===== config.mk =====
export PLATFORM = ihp-sg13g2
export DESIGN_NAME = ped_button_conditioner
export DESIGN_NICKNAME = d
export VERILOG_FILES = /design/src/rtl/ped_button_conditioner_pkg.sv /design/src/rtl/ped_button_conditioner_btn_synchronizer.sv /design/src/rtl/ped_button_conditioner.sv
export SDC_FILE = /design/constraint.sdc
export NUM_CORES = 1
export LEC_CHECK = 0
export BUFFER_PORTS_ARGS = -buffer_cell sg13g2_buf_2
export CORE_UTILIZATION = 45
export DETAILED_ROUTE_END_ITERATION = 10
export HOLD_SLACK_MARGIN = 0.15
export PLACE_DENSITY_LB_ADDON = 0.12
export SLEW_MARGIN = 10
export SYNTH_ARGS = -nofsm -noshare
export SYNTH_HDL_FRONTEND = slang
export SYNTH_HIERARCHICAL = 1
export SYNTH_SLANG_ARGS = --single-unit

===== constraint.sdc =====
create_clock -name clock -period 1.6 [get_ports clock]
set_input_delay 0.08 -clock clock [delete_from_list [all_inputs] [get_ports clock]]
set_output_delay 0.08 -clock clock [all_outputs]
set_load 0.05 [all_outputs]

===== src/rtl/ped_button_conditioner_pkg.sv =====
// Shared definitions for the pedestrian button conditioner: FSM state encoding,
// the default debounce length shared with the other button inputs, and a clog2 helper.
package ped_button_conditioner_pkg;

   typedef enum logic [1:0] {
      PB_IDLE        = 2'd0,
      PB_DEB_PRESS   = 2'd1,
      PB_PRESSED     = 2'd2,
      PB_DEB_RELEASE = 2'd3
   } pb_state_e;

   localparam int unsigned PB_DEBOUNCE_CYCLES_DEFAULT = 50000;

   function automatic int unsigned clog2(input int unsigned value);
      int unsigned result;
      result = 0;
      for (int unsigned i = 0; i < 32; i++) begin
         if ((64'(1) << i) < 64'(value)) result = i + 1;
      end
      return result;
   endfunction

endpackage


===== src/rtl/ped_button_conditioner_btn_synchronizer.sv =====
// Multi-flop synchroniser for the asynchronous push-button input; the only
// flop chain that samples the raw button.
module btn_synchronizer #(
   parameter int unsigned SYNC_STAGES = 2
) (
   input  logic clock,
   input  logic reset,
   input  logic d,
   output logic q
);

   logic [SYNC_STAGES-1:0] sync_q;
   logic [SYNC_STAGES-1:0] sync_d;

   always_comb begin
      sync_d = {sync_q[SYNC_STAGES-2:0], d};
   end

   always_ff @(posedge clock or negedge reset) begin
      if (!reset) sync_q <= '0;
      else        sync_q <= sync_d;
   end

   assign q = sync_q[SYNC_STAGES-1];

endmodule


===== src/rtl/ped_button_conditioner.sv =====
// Pedestrian push-button conditioner: synchronise, debounce, one pulse per accepted press.
// Optional stuck-button detection is built when STUCK_DETECT_EN is defined.
module ped_button_conditioner
   import ped_button_conditioner_pkg::*;
#(
   parameter int unsigned SYNC_STAGES     = 2,
   parameter int unsigned DEBOUNCE_CYCLES = PB_DEBOUNCE_CYCLES_DEFAULT,
   parameter int unsigned STUCK_CYCLES    = 500000000
) (
   input  logic clock,
   input  logic reset,
   input  logic btn_raw,
   output logic wr_sync,
   output logic btn_level,
   output logic btn_stuck
);

   localparam int unsigned     CNT_W    = clog2(DEBOUNCE_CYCLES);
   localparam logic [CNT_W-1:0] CNT_LAST = CNT_W'(DEBOUNCE_CYCLES - 1);

   if (SYNC_STAGES < 2 || DEBOUNCE_CYCLES < 2 || STUCK_CYCLES < 2) begin : g_param_check
      $error("ped_button_conditioner: SYNC_STAGES, DEBOUNCE_CYCLES and STUCK_CYCLES must be >= 2");
   end

   logic             s;
   pb_state_e        state_q, state_d;
   logic [CNT_W-1:0] deb_cnt_q, deb_cnt_d;
   logic             wr_sync_q, wr_sync_d;
   logic             btn_level_q, btn_level_d;
   logic             stuck_block;

   btn_synchronizer #(.SYNC_STAGES(SYNC_STAGES)) u_sync (
      .clock (clock),
      .reset (reset),
      .d     (btn_raw),
      .q     (s)
   );

   always_ff @(posedge clock or negedge reset) begin
      if (!reset) begin
         state_q     <= PB_IDLE;
         deb_cnt_q   <= '0;
         wr_sync_q   <= 1'b0;
         btn_level_q <= 1'b0;
      end else begin
         state_q     <= state_d;
         deb_cnt_q   <= deb_cnt_d;
         wr_sync_q   <= wr_sync_d;
         btn_level_q <= btn_level_d;
      end
   end

   // A disagreeing sample during qualification drops back to the settled state with a cleared count.
   always_comb begin
      state_d   = state_q;
      deb_cnt_d = deb_cnt_q;
      unique case (state_q)
         PB_IDLE: begin
            if (s) begin
               state_d   = PB_DEB_PRESS;
               deb_cnt_d = CNT_W'(1);
            end
         end
         PB_DEB_PRESS: begin
            if (!s) begin
               state_d   = PB_IDLE;
               deb_cnt_d = '0;
            end else if (deb_cnt_q == CNT_LAST) begin
               state_d   = PB_PRESSED;
               deb_cnt_d = '0;
            end else begin
               deb_cnt_d = deb_cnt_q + CNT_W'(1);
            end
         end
         PB_PRESSED: begin
            if (!s) begin
               state_d   = PB_DEB_RELEASE;
               deb_cnt_d = CNT_W'(1);
            end
         end
         PB_DEB_RELEASE: begin
            if (s) begin
               state_d   = PB_PRESSED;
               deb_cnt_d = '0;
            end else if (deb_cnt_q == CNT_LAST) begin
               state_d   = PB_IDLE;
               deb_cnt_d = '0;
            end else begin
               deb_cnt_d = deb_cnt_q + CNT_W'(1);
            end
         end
         default: begin
            state_d   = PB_IDLE;
            deb_cnt_d = '0;
         end
      endcase
   end

   always_comb begin
      btn_level_d = (state_d == PB_PRESSED) || (state_d == PB_DEB_RELEASE);
      wr_sync_d   = (state_q == PB_DEB_PRESS) && (state_d == PB_PRESSED) && !stuck_block;
   end

   assign wr_sync   = wr_sync_q;
   assign btn_level = btn_level_q;

`ifdef STUCK_DETECT_EN
   localparam int unsigned       STUCK_W    = clog2(STUCK_CYCLES);
   localparam logic [STUCK_W-1:0] STUCK_LAST = STUCK_W'(STUCK_CYCLES - 1);

   logic [STUCK_W-1:0] stuck_cnt_q, stuck_cnt_d;
   logic               btn_stuck_q, btn_stuck_d;

   // The flag survives release glitches; only a fully debounced return to IDLE clears it.
   always_comb begin
      stuck_cnt_d = '0;
      btn_stuck_d = btn_stuck_q;
      if (state_q == PB_PRESSED) begin
         if (stuck_cnt_q == STUCK_LAST) begin
            stuck_cnt_d = stuck_cnt_q;
            btn_stuck_d = 1'b1;
         end else begin
            stuck_cnt_d = stuck_cnt_q + STUCK_W'(1);
         end
      end
      if (state_d == PB_IDLE) btn_stuck_d = 1'b0;
   end

   always_ff @(posedge clock or negedge reset) begin
      if (!reset) begin
         stuck_cnt_q <= '0;
         btn_stuck_q <= 1'b0;
      end else begin
         stuck_cnt_q <= stuck_cnt_d;
         btn_stuck_q <= btn_stuck_d;
      end
   end

   assign stuck_block = btn_stuck_q;
   assign btn_stuck   = btn_stuck_q;
`else
   assign stuck_block = 1'b0;
   assign btn_stuck   = 1'b0;
`endif

endmodule


# Word level (Yosys, flattened, before mapping)
# Index checks and enable logic that the tools add are counted.
# totals
word_cells,31
inputBits,3
register_bits,22
out_inout_bits,3
# op_classes
reduce_logical,4
n_eq_ne,8
mux,13
add_sub_neg,1
# op_table
cell,count
two-way mux 16 bit,5
one-hot mux 16 bit (4 select lines),1
adder 16 x 1 -> 16 bit (second input constant),1
equality test 16 bit (second input constant),1
two-way mux 2 bit,6
equality test 2 bit (second input constant),4
one-hot mux 2 bit (4 select lines),1
equality test 2 x 1 -> 1 bit (second input constant),1
logical NOT 2 bit,1
inequality test 2 x 1 -> 1 bit (second input constant),1
inequality test 2 bit (second input constant),1
AND reduction 2 bit,1
logical AND 1 bit,1
logical OR 1 bit,1

# Logic depth before layout (Yosys ltp)
# Gate-level depths: netlist (run 1).
# depth
word_depth,6
ltp_mapped,7

# Modules after synthesis
# Netlist (run 1), hierarchy kept.
# modules_own_cells
mod,area_per_inst_um2,cells_each,n_inst
ped_button_conditioner,1939.6,128,1
btn_synchronizer,98.0,2,1

# Worst setup path before layout (run 1)
# No wires, ideal clock.
# synth_path
path_type,register to register
from,register btn_level (netlist name)
to,register deb_cnt_q[9]
n_path_buf,1
stages_incl_launch_ff,7
arrival_ns,1.076
path_slack_ns,0.396
required_ns,1.472
path_cell_list,dfrbpq_1 -> xor2_1 -> nand2_1 -> a21oi_1 -> buf_2 -> nand4_1 -> o21ai_1
# synth_rtl
item,line_no,rtl
end signal: assignment,ped_button_conditioner.sv:47,deb_cnt_q <= deb_cnt_d;
end: declaration,ped_button_conditioner.sv:27,"logic [CNT_W-1:0] deb_cnt_q, deb_cnt_d;"

# Worst setup path after layout (run 1)
# layout_path
from,register deb_cnt_q[0]
to,register deb_cnt_q[15]
# layout_via
elab_chain_len,4
# layout_lines
item,line_no,rtl
adder 16 x 1 -> 16 bit / equality test 16 bit (equally long branches),-,
two-way mux 16 bit *,"ped_button_conditioner.sv:68, ped_button_conditioner.sv:85",
"two-way mux 16 bit, on equally long branches","ped_button_conditioner.sv:82, ped_button_conditioner.sv:65",
one-hot mux 16 bit (4 select lines) *,ped_button_conditioner.sv:57,unique case (state_q)
# Every way passes the cells marked *; elsewhere a longest branch is shown, timed or not.
# A chain may end at the register's enable or synchronous reset.

==> run_results.csv, run 1 <==
group,metric,value,unit
pwr,p_sw_frac,0.163,
detailed_routing,via_per_inst,6.26,
clock_network,cts_buffer_depth,2,
pwr,p_comb_frac,0.045,
grt,grt_pass1_wl,5370,um
final_layout,diodes,0,
critical_path,crit_chain,"nand4_1 > buf_1 > nor4_1 > nand4_1 > nand3_1",
detailed_routing,drtPass1Iterations,4,
clock_network,postCtsSetupBuffers,0,
clock_network,cts-root-buf,"buf_2",
logic_synthesis,synth_nets,133,
critical_path,critPathKind,"reg2reg",
die,die_h,102,um
sta,finalCritPeriodShare,0.842,
die,initial_core_util,0.475,
sta,rsz0062_at_grt,"no",
clock_network,clock_latency,0.20,ns
detailed_routing,initialDrtViolationCount,70,
critical_path,crit_path_top_delay_cell,"nor4_1",
logic_synthesis,yosys_warnings,4,
min_path,min_from,"u_sync/sync_q[0]",
detailed_routing,routed_wl,3170,um
final_layout,drive_gt1_frac,0.0743,
detailed_routing,via_count,927,
clock_network,h-tree-depth,2,
min_path,hp-class,"reg2reg",
final_layout,final_nets,150,
grt,track_usage,0.0477,
job,drv_cap,0,
die,die_w,102,um
critical_path,critPathMaxFanout,8,
clock_network,tritoncts,"done",
final_layout,area_growth,7.39,%
critical_path,cp-start-kind,"register",
final_layout,fillers,245,
critical_path,critPathRequiredTime,1.68,ns
logic_synthesis,netlist_instances,130,
critical_path,critPathTopFamily,"simple AND/OR/NAND/NOR gates",
die,n_tap_cell,0,
grt,grt_pass1_vias,934,
pwr,p_leak,0.140,uW
detailed_routing,detail-route-antenna-nets,0,
sta,fmax,742,MHz
logic_synthesis,synthDistinctLibCells,23,
grt,antenna_found_initial,0,
clock_network,cts-buffers-inserted,5,
sta,hold_violations,0,
logic_synthesis,synth-seq-cells,21,
sta,fin_crit,1.35,ns
pwr,power_switching,155,uW
sta,skew,0.00724,ns
grt,grt-ovfl-total,0,
sta,whs,0.205,ns
clock_network,clkSinkCount,21,
placed_design,placed_cell_area,0.00209,sq mm
critical_path,critical_path.most_common_cell,"nand4_1",
final_layout,final_cell_mix,"21 x dfrbpq_1, 15 x o21ai_1, 14 x nand2_1, 14 x a21oi_1, 11 x inv_1",
detailed_routing,post_drt_wl_per_cell,21.4,um
critical_path,arrival,1.42,ns
sta,final.setup.worst_slack,0.253,ns
grt,grt_max_degree,9,
sta,drv_fanout,0,
clock_network,cts.clk_slew.worst_paths,0.06,ns
critical_path,cp_slowest_stage_delay,0.34,ns
pwr,power.internal,796,uW
placed_design,hpwl,2310,um
status,status,"complete, no violations",
critical_path,reg2reg_from,"deb_cnt_q[0]",
die,core_area,0.00429,sq mm
pwr,powerDensity,435,mW/mm^2
final_layout,mostFrequentLayoutCell,"dfrbpq_1",
logic_synthesis,synth.avg_cell_area,15.7,sq um
placed_design,numPortBuffers,4,
die,io_pins,6,
die,dieArea,0.0105,sq mm
pwr,ir_worst_vdd,2.32,mV
pwr,seqPwrFrac,0.760,
pwr,clkPwrFrac,0.195,
critical_path,critPathBufInv,1,
die,num_rows,17,
sta,worstMarginPinSlew,0.351,ns
critical_path,startpoint,"deb_cnt_q[0]",
placed_design,finalWeightedCongestion,0.478,
final_layout,final_area,0.00219,sq mm
logic_synthesis,synth_seq_area_share,0.505,
detailed_routing,drcViolationCount,0,
critical_path,cp-end-kind,"register",
sta,slew_headroom,0.860,
sta,drv_slew,0,
logic_synthesis,synth_area,0.00204,sq mm
sta,finalSetupViolations,0,
sta,tns,0,ns
placed_design,dp_worst_setup_slack,0.302,ns
==> kinds of logic (layout without fill, tap and decap cells) <==
group / after synthesis / count (layout) / share of synthesized area
compound gates: 30 / 30 / 0.135
flops: 21 / 21 / 0.505
simple gates: 62 / 62 / 0.288
buf+inv: 12 / 30 / 0.0401
xor+xnor: 4 / 4 / 0.0285
other cells: 1 / 1 / 0.00356
==> synthesized netlist by cell type (all sizes together) <==
| cell | n | area (sq um) |
|---|---|---|
| nor4 | 5 | 76.2 |
| buf | 4 | 38.1 |
| nand2 | 14 | 102 |
| nand3b | 4 | 50.8 |
| nor2b | 3 | 27.2 |
| nand2b | 5 | 45.4 |
| xor2 | 3 | 43.5 |
| a21o | 1 | 12.7 |
| and2 | 5 | 45.4 |
| dfrbpq | 21 | 1030 |
| nand4 | 6 | 65.3 |
| and4 | 1 | 14.5 |
| a21oi | 14 | 127 |
| xnor2 | 1 | 14.5 |
| nand3 | 10 | 90.7 |
| nor3 | 2 | 18.1 |
| inv | 8 | 43.5 |
| tielo | 1 | 7.26 |
| o21ai | 15 | 136 |
| nor2 | 7 | 50.8 |
==> layout make-up <==
cell class,count,area (sq um),area share
clock buffers,5,45.4,0.0207
clock inverters,3,16.3,0.00746
inverters,8,43.5,0.0199
multi-input cells,96,920,0.420
flip-flops and latches,21,1030,0.470
tie cells,1,7.26,0.00332
repair buffers,14,127,0.0580
==> state kept, by name, indices dropped and copies added, names as in the netlist <==
| register | flops |
|---|---|
| deb_cnt_q | 16 |
| u_sync/sync_q | 2 |
| btn_level | 1 |
| state_q | 1 |
| wr_sync | 1 |
==> power by group through the flow <==
stage | clock network, uW | logic [uW] | registers, uW
6_report | 185 | 42.6 | 723
3_5_place_dp | 0 | 40.1 | 736
2_1_floorplan | 0 | 24.5 | 734
4_1_cts | 196 | 43.1 | 722
5_1_grt | 213 | 48.1 | 723
3_3_place_gp | 0 | 39.3 | 735
==> routing by layer <==
layer | vias to the layer above | wire (um) | global-route usage
Metal1 | 502 | - | -
Metal2 | 417 | 1690 | 0.123
Metal3 | 8 | 1440 | 0.0743
Metal4 | 0 | 39 | 0
Metal5 | - | 0 | 0
==> path summary, 6_finish.rpt <==
kind,to,slack (ns),depth (start not counted)
max,deb_cnt_q[15],0.25,5
min,u_sync/sync_q[1],0.20,0
max reg2reg,deb_cnt_q[15],0.25,5
min reg2reg,u_sync/sync_q[1],0.20,0
max in group asynchronous,deb_cnt_q[9],0.84,3
min in group asynchronous,u_sync/sync_q[0],0.48,2
==> timing repair <==
| action | in CTS | in global routing |
|---|---|---|
| hold endpoints to repair | 6 | 0 |
| setup endpoints to repair | 0 | 0 |
| hold buffers | 2 | 0 |
| resized for setup | 0 | 0 |
==> through the flow <==
| step | power, uW | util | cells |
|---|---|---|---|
| 2_1_floorplan | 759 | - | 130 |
| 3_3_place_gp | 775 | 0.488 | 138 |
| 3_5_place_dp | 776 | 0.488 | 138 |
| 4_1_cts | 961 | 0.510 | 148 |
| 5_1_grt | 983 | 0.510 | 148 |
| 6_report | 951 | 0.510 | 148 |
No activity file was read; power rests on OpenSTA's default activity.
==> run 2: changes to the inputs <==
- ABC_AREA: default -> 1
- clock period: 1.6 -> 1.3 ns (I/O delays scaled with it)
==> run_results.csv, run 2 <==
group,metric,value,unit
status,status,"finished with violations",
status,violations,"negative setup slack",
logic_synthesis,synth-seq-cells,21,
clock_network,tritoncts,"done",
clock_network,h-tree-depth,2,
logic_synthesis,synthXorXnorAreaFrac,0.0154,
critical_path,crit_path_top_delay_cell,"dfrbpq_2",
die,die_w,99.6,um
critical_path,critPathKind,"reg2reg",
logic_synthesis,yosys.area_share.simple,0.244,
critical_path,critical_path.most_common_cell,"nor3_2",
detailed_routing,post_drt_wl_per_cell,19.1,um
sta,finalSetupViolations,3,
final_layout,diodes,0,
logic_synthesis,synth_mux_area_frac,0,
sta,rsz0062_at_grt,"yes",
final_layout,area_growth,16.1,%
pwr,ir_worst_vdd,3.42,mV
sta,drv_fanout,0,
critical_path,reg2regPathDepth,10,
min_path,hold-path-cell-count,0,
final_layout,largest_reg_flops,16,
logic_synthesis,synth_comb_area_leader,"simple AND/OR/NAND/NOR gates",
die,dieArea,0.00993,sq mm
logic_synthesis,yosys_warnings,4,
critical_path,cp-end-kind,"register",
clock_network,cts-root-buf,"buf_2",
die,core_area,0.00389,sq mm
pwr,p_leak,0.115,uW
sta,final.setup.worst_slack,-0.0148,ns
grt,grt-ovfl-total,0,
placed_design,finalWeightedCongestion,0.469,
grt,track_usage,0.0458,
sta,whs,0.206,ns
logic_synthesis,synth_nets,128,
final_layout,final_nets,157,
die,initial_core_util,0.483,
die,n_tap_cell,0,
detailed_routing,drcViolationCount,0,
min_path,hp-class,"reg2reg",
clock_network,clkSinkCount,21,
critical_path,crit_chain,"nand2_2 > nor3_2 > nand4_1 > nor3_2 > nand4_1 > buf_2 > nor3_2 > nand3_1 > nand2_1 > nor2b_2",
final_layout,drive_gt1_frac,0.187,
logic_synthesis,yosys-top-cells-count,"25 x inv_1, 21 x dfrbpq_1, 19 x nand2_1",
final_layout,top_register,"deb_cnt_q",
critical_path,cp-start-kind,"register",
detailed_routing,drtPass1Iterations,4,
grt,grt_pass1_wl,4860,um
placed_design,hpwl,2130,um
critical_path,critPathRequiredTime,1.38,ns
critical_path,r2r-end,"deb_cnt_q[15]",
critical_path,critPathMaxFanout,3,
clock_network,cts_buffer_depth,2,
logic_synthesis,yosysTopAreaCellShare,0.547,
placed_design,dp_worst_setup_slack,-0.0392,ns
logic_synthesis,synth_seq_area_share,0.547,
logic_synthesis,synth_top_area_cell,"dfrbpq_1",
grt,antenna_found_initial,0,
logic_synthesis,ys.flop_type,"dfrbpq_1",
clock_network,clock_latency,0.20,ns
grt,grt_max_degree,9,
clock_network,cts.clk_slew.worst_paths,0.06,ns
sta,fmax,761,MHz
logic_synthesis,netlist_top_cells_area,"dfrbpq_1 55%, o21ai_1 8.7%, nand2_1 7.3%, inv_1 7.2%, nand3_1 4.3%",
min_path,min_from,"u_sync/sync_q[0]",
final_layout,final_cell_mix,"26 x inv_1, 19 x dfrbpq_1, 18 x o21ai_1",
die,num_rows,16,
sta,skew,0.00222,ns
critical_path,r2r_slack,-0.01,ns
sta,finalCritPeriodShare,1.01,
logic_synthesis,synth_area,0.00188,sq mm
sta,hold_violations,0,
placed_design,numPortBuffers,4,
sta,drv_slew,0,
sta,slew_headroom,0.910,
critical_path,arrival,1.40,ns
grt,grt_pass1_vias,888,
logic_synthesis,netlist_instances,125,
final_layout,mostFrequentLayoutCell,"inv_1",
clock_network,cts-buffers-inserted,5,
logic_synthesis,synth.avg_cell_area,15.0,sq um
sta,worstMarginPinSlew,0.225,ns
min_path,worstHoldEndpoint,"u_sync/sync_q[1]",
final_layout,largest_registers,"deb_cnt_q (16), u_sync/sync_q (2)",
detailed_routing,initialDrtViolationCount,52,
detailed_routing,via_count,875,
critical_path,cp_slowest_stage_delay,0.21,ns
logic_synthesis,synthDistinctLibCells,18,
logic_synthesis,synth_most_common_cell,"inv_1",
critical_path,reg2reg_from,"deb_cnt_q[0]",
die,die_h,99.6,um
job,drv_cap,0,
sta,fin_crit,1.31,ns
detailed_routing,detail-route-antenna-nets,0,
detailed_routing,via_per_inst,5.65,
logic_synthesis,synth_compound_area_frac,0.109,
die,io_pins,6,
detailed_routing,routed_wl,2950,um
pwr,powerDensity,533,mW/mm^2
run 2: layer usage:
layer   wire, um  vias up  GRT usage
Metal1         -      478          -
Metal2      1620      385      0.113
Metal5         0        -          0
Metal3      1300       12     0.0749
Metal4        37        0          0
run 2: worst max-delay path, delay by kind of cell (launching register included):
family / cells / cell delay [ns]
and+or+nand+nor: 9 / 0.88
DFF: 1 / 0.21
buffers and inverters: 1 / 0.12
run 2: timing repair:
item / in CTS / in global routing
endpoints found under the hold margin: 7 / 0
cloned: 0 / 0
endpoints found under the setup margin: 3 / 6
setup buffers: 2 / 4
hold buffers: 2 / 0
gates resized for setup: 3 / 11
pin swaps: 3 / 5
run 2: report_power, final:
group          switching (uW)  internal, uW
Sequential               5.31           880
Combinational            36.8          17.1
Clock                     140          83.8
Total                     182           981
run 2: cells by family (layout without fill, tap and decap cells):
family                 count (synthesis)  count (layout)
AO/OA/AOI/OAI                         22              22
XOR/XNOR                               2               2
buffers and inverters                 27              57
flip-flops                            21              21
other                                  1               1
AND/OR/NAND/NOR                       52              52
run 2: per-stage QoR:
step                setup TNS, ns   util  power (uW)  std cells  instance area [sq um]
floorplan                       0      -         927        125                   1880
global placement                0  0.512         949        139                   1990
detailed placement        -0.0717  0.512         949        139                   1990
CTS                       -0.0259  0.542        1170        151                   2110
global route               -0.752  0.561        1200        155                   2180
finish                    -0.0189  0.561        1160        155                   2180
run 2: area by class of cell:
class                      instances  area (sq um)
fill                             222          1710
sequential                        21          1030
multi-input combinational         76           720
timing repair buffer              24           221
inverter                          25           140
clock buffer                       5          45.4
clock inverter                     3          16.3
tie                                1          7.26
run 2: worst max path at each step:
| stage | from | to |
|---|---|---|
| 5_1_grt | deb_cnt_q[0] | deb_cnt_q[14] |
| 3_5_place_dp | deb_cnt_q[3] | deb_cnt_q[14] |
| 3_3_place_gp | deb_cnt_q[0] | deb_cnt_q[14] |
| 6_report | deb_cnt_q[0] | deb_cnt_q[15] |
| 4_1_cts | deb_cnt_q[0] | deb_cnt_q[15] |
| 2_1_floorplan | deb_cnt_q[0] | deb_cnt_q[15] |
==> run 3: changes to the inputs <==
- ABC_AREA: 1 -> default
- PLACE_DENSITY_LB_ADDON: 0.12 -> 0.08
==> run_results.csv, run 3 (same netlist as run 1, synthesis figures left out) <==
group,metric,value,unit
critical_path,reg2regPathDepth,7,
final_layout,fin_util,0.529,
clock_network,h-tree-depth,2,
min_path,min_from,"u_sync/sync_q[0]",
clock_network,clkSinkCount,21,
detailed_routing,detail-route-antenna-nets,0,
placed_design,hpwl,2580,um
min_path,worstHoldEndpoint,"u_sync/sync_q[1]",
sta,skew,0.00940,ns
die,n_tap_cell,0,
grt,grt_pass1_wl,5880,um
clock_network,cts-root-buf,"buf_2",
placed_design,finalWeightedCongestion,0.478,
status,status,"complete, no violations",
sta,fmax,852,MHz
die,die_w,102,um
detailed_routing,post_drt_wl_per_cell,22.3,um
critical_path,critPathMaxFanout,7,
critical_path,crit_path_top_delay_cell,"dfrbpq_1",
critical_path,cp-end-kind,"register",
final_layout,area_growth,11.4,%
sta,tns,0,ns
min_path,hp-class,"reg2reg",
pwr,ir_worst_vdd,3.49,mV
pwr,powerDensity,517,mW/mm^2
grt,grt_max_degree,9,
sta,drv_fanout,0,
job,drv_cap,0,
final_layout,largest_registers,"deb_cnt_q (16), u_sync/sync_q (2)",
placed_design,numPortBuffers,4,
die,num_rows,17,
die,dieArea,0.0105,sq mm
die,core_area,0.00429,sq mm
final_layout,final_cell_mix,"21 x dfrbpq_1, 15 x o21ai_1, 14 x nand2_1, 14 x a21oi_1, 13 x buf_1",
critical_path,r2r_slack,0.13,ns
final_layout,diodes,0,
grt,antenna_found_initial,0,
placed_design,placed_cell_area,0.00215,sq mm
critical_path,cp.depth,7,
detailed_routing,via_per_inst,6.40,
clock_network,cts_buffer_depth,2,
final_layout,final_area,0.00227,sq mm
grt,grt-ovfl-total,0,
clock_network,cts.clk_slew.worst_paths,0.07,ns
clock_network,clock_latency,0.20,ns
die,die_h,102,um
critical_path,critPathBufInv,2,
sta,slew_headroom,0.905,
sta,hold_violations,0,
final_layout,final_nets,158,
sta,worstMarginPinSlew,0.239,ns
sta,finalSetupViolations,0,
sta,fin_crit,1.17,ns
critical_path,critPathRequiredTime,1.39,ns
placed_design,dp_worst_setup_slack,0.0654,ns
critical_path,reg2reg_from,"deb_cnt_q[1]",
grt,track_usage,0.0514,
final_layout,largest_reg_flops,16,
final_layout,top_register,"deb_cnt_q",
critical_path,cp-start-kind,"register",
pwr,p_leak,0.133,uW
critical_path,critPathTopFamily,"simple AND/OR/NAND/NOR gates",
critical_path,crit_chain,"nand4_1 > buf_2 > nor4_2 > buf_1 > a21oi_1 > o21ai_1 > nand2_1",
clock_network,tritoncts,"done",
critical_path,critPathKind,"reg2reg",
sta,final.setup.worst_slack,0.126,ns
sta,finalCritPeriodShare,0.903,
grt,grt_pass1_vias,961,
detailed_routing,via_count,998,
final_layout,drive_gt1_frac,0.103,
min_path,hold-path-cell-count,0,
die,initial_core_util,0.475,
critical_path,r2r-end,"deb_cnt_q[12]",
detailed_routing,initialDrtViolationCount,81,
detailed_routing,routed_wl,3480,um
sta,drv_slew,0,
clock_network,cts-buffers-inserted,5,
detailed_routing,drcViolationCount,0,
critical_path,cp_slowest_stage_delay,0.24,ns
die,io_pins,6,
final_layout,mostFrequentLayoutCell,"dfrbpq_1",
detailed_routing,drtPass1Iterations,4,
critical_path,arrival,1.27,ns
-- run 3: report_power, final --
| part | internal, uW | switching [uW] |
|---|---|---|
| registers | 878 | 7.60 |
| logic | 21.8 | 40.9 |
| clock network | 83.8 | 141 |
-- run 3: worst max-delay path by stage --
stage                      start  slack, ns            end
floorplan              btn_level        0.1   deb_cnt_q[9]
global placement    deb_cnt_q[1]       0.14   deb_cnt_q[9]
detailed placement  deb_cnt_q[1]       0.07   deb_cnt_q[9]
CTS                 deb_cnt_q[1]       0.04   deb_cnt_q[9]
global route        deb_cnt_q[1]     -0.002  deb_cnt_q[12]
finish              deb_cnt_q[1]       0.13  deb_cnt_q[12]
-- run 3: what timing repair did --
| item | 4_1_cts | 5_1_grt |
|---|---|---|
| setup buffers | 0 | 0 |
| hold endpoints to repair | 6 | 0 |
| endpoints found under the setup margin | 0 | 6 |
| gates resized for setup | 0 | 4 |
| hold buffers | 2 | 0 |
-- run 3: metal layers --
metal / vias to the layer above / routed length [um] / GRT usage
Metal1: 521 / - / -
Metal2: 444 / 1820 / 0.138
Metal3: 30 / 1500 / 0.0761
Metal4: 3 / 142 / 0
Metal5: - / 13 / 0
-- run 3: through the flow --
stage,hold WS [ns],total power [uW],std cells
floorplan,0.0972,934,130
global placement,0.157,959,146
detailed placement,0.158,961,146
CTS,0.204,1180,156
global route,0.214,1220,156
finish,0.202,1170,156
-- run 3: final cells by class --
| class | count | area, sq um |
|---|---|---|
| clock inverters | 3 | 16.3 |
| repair buffers | 22 | 191 |
| inverters | 8 | 43.5 |
| multi-input cells | 96 | 938 |
| flip-flops and latches | 21 | 1030 |
| clock buffers | 5 | 45.4 |
| tie cells | 1 | 7.26 |
| fillers | 252 | 2020 |
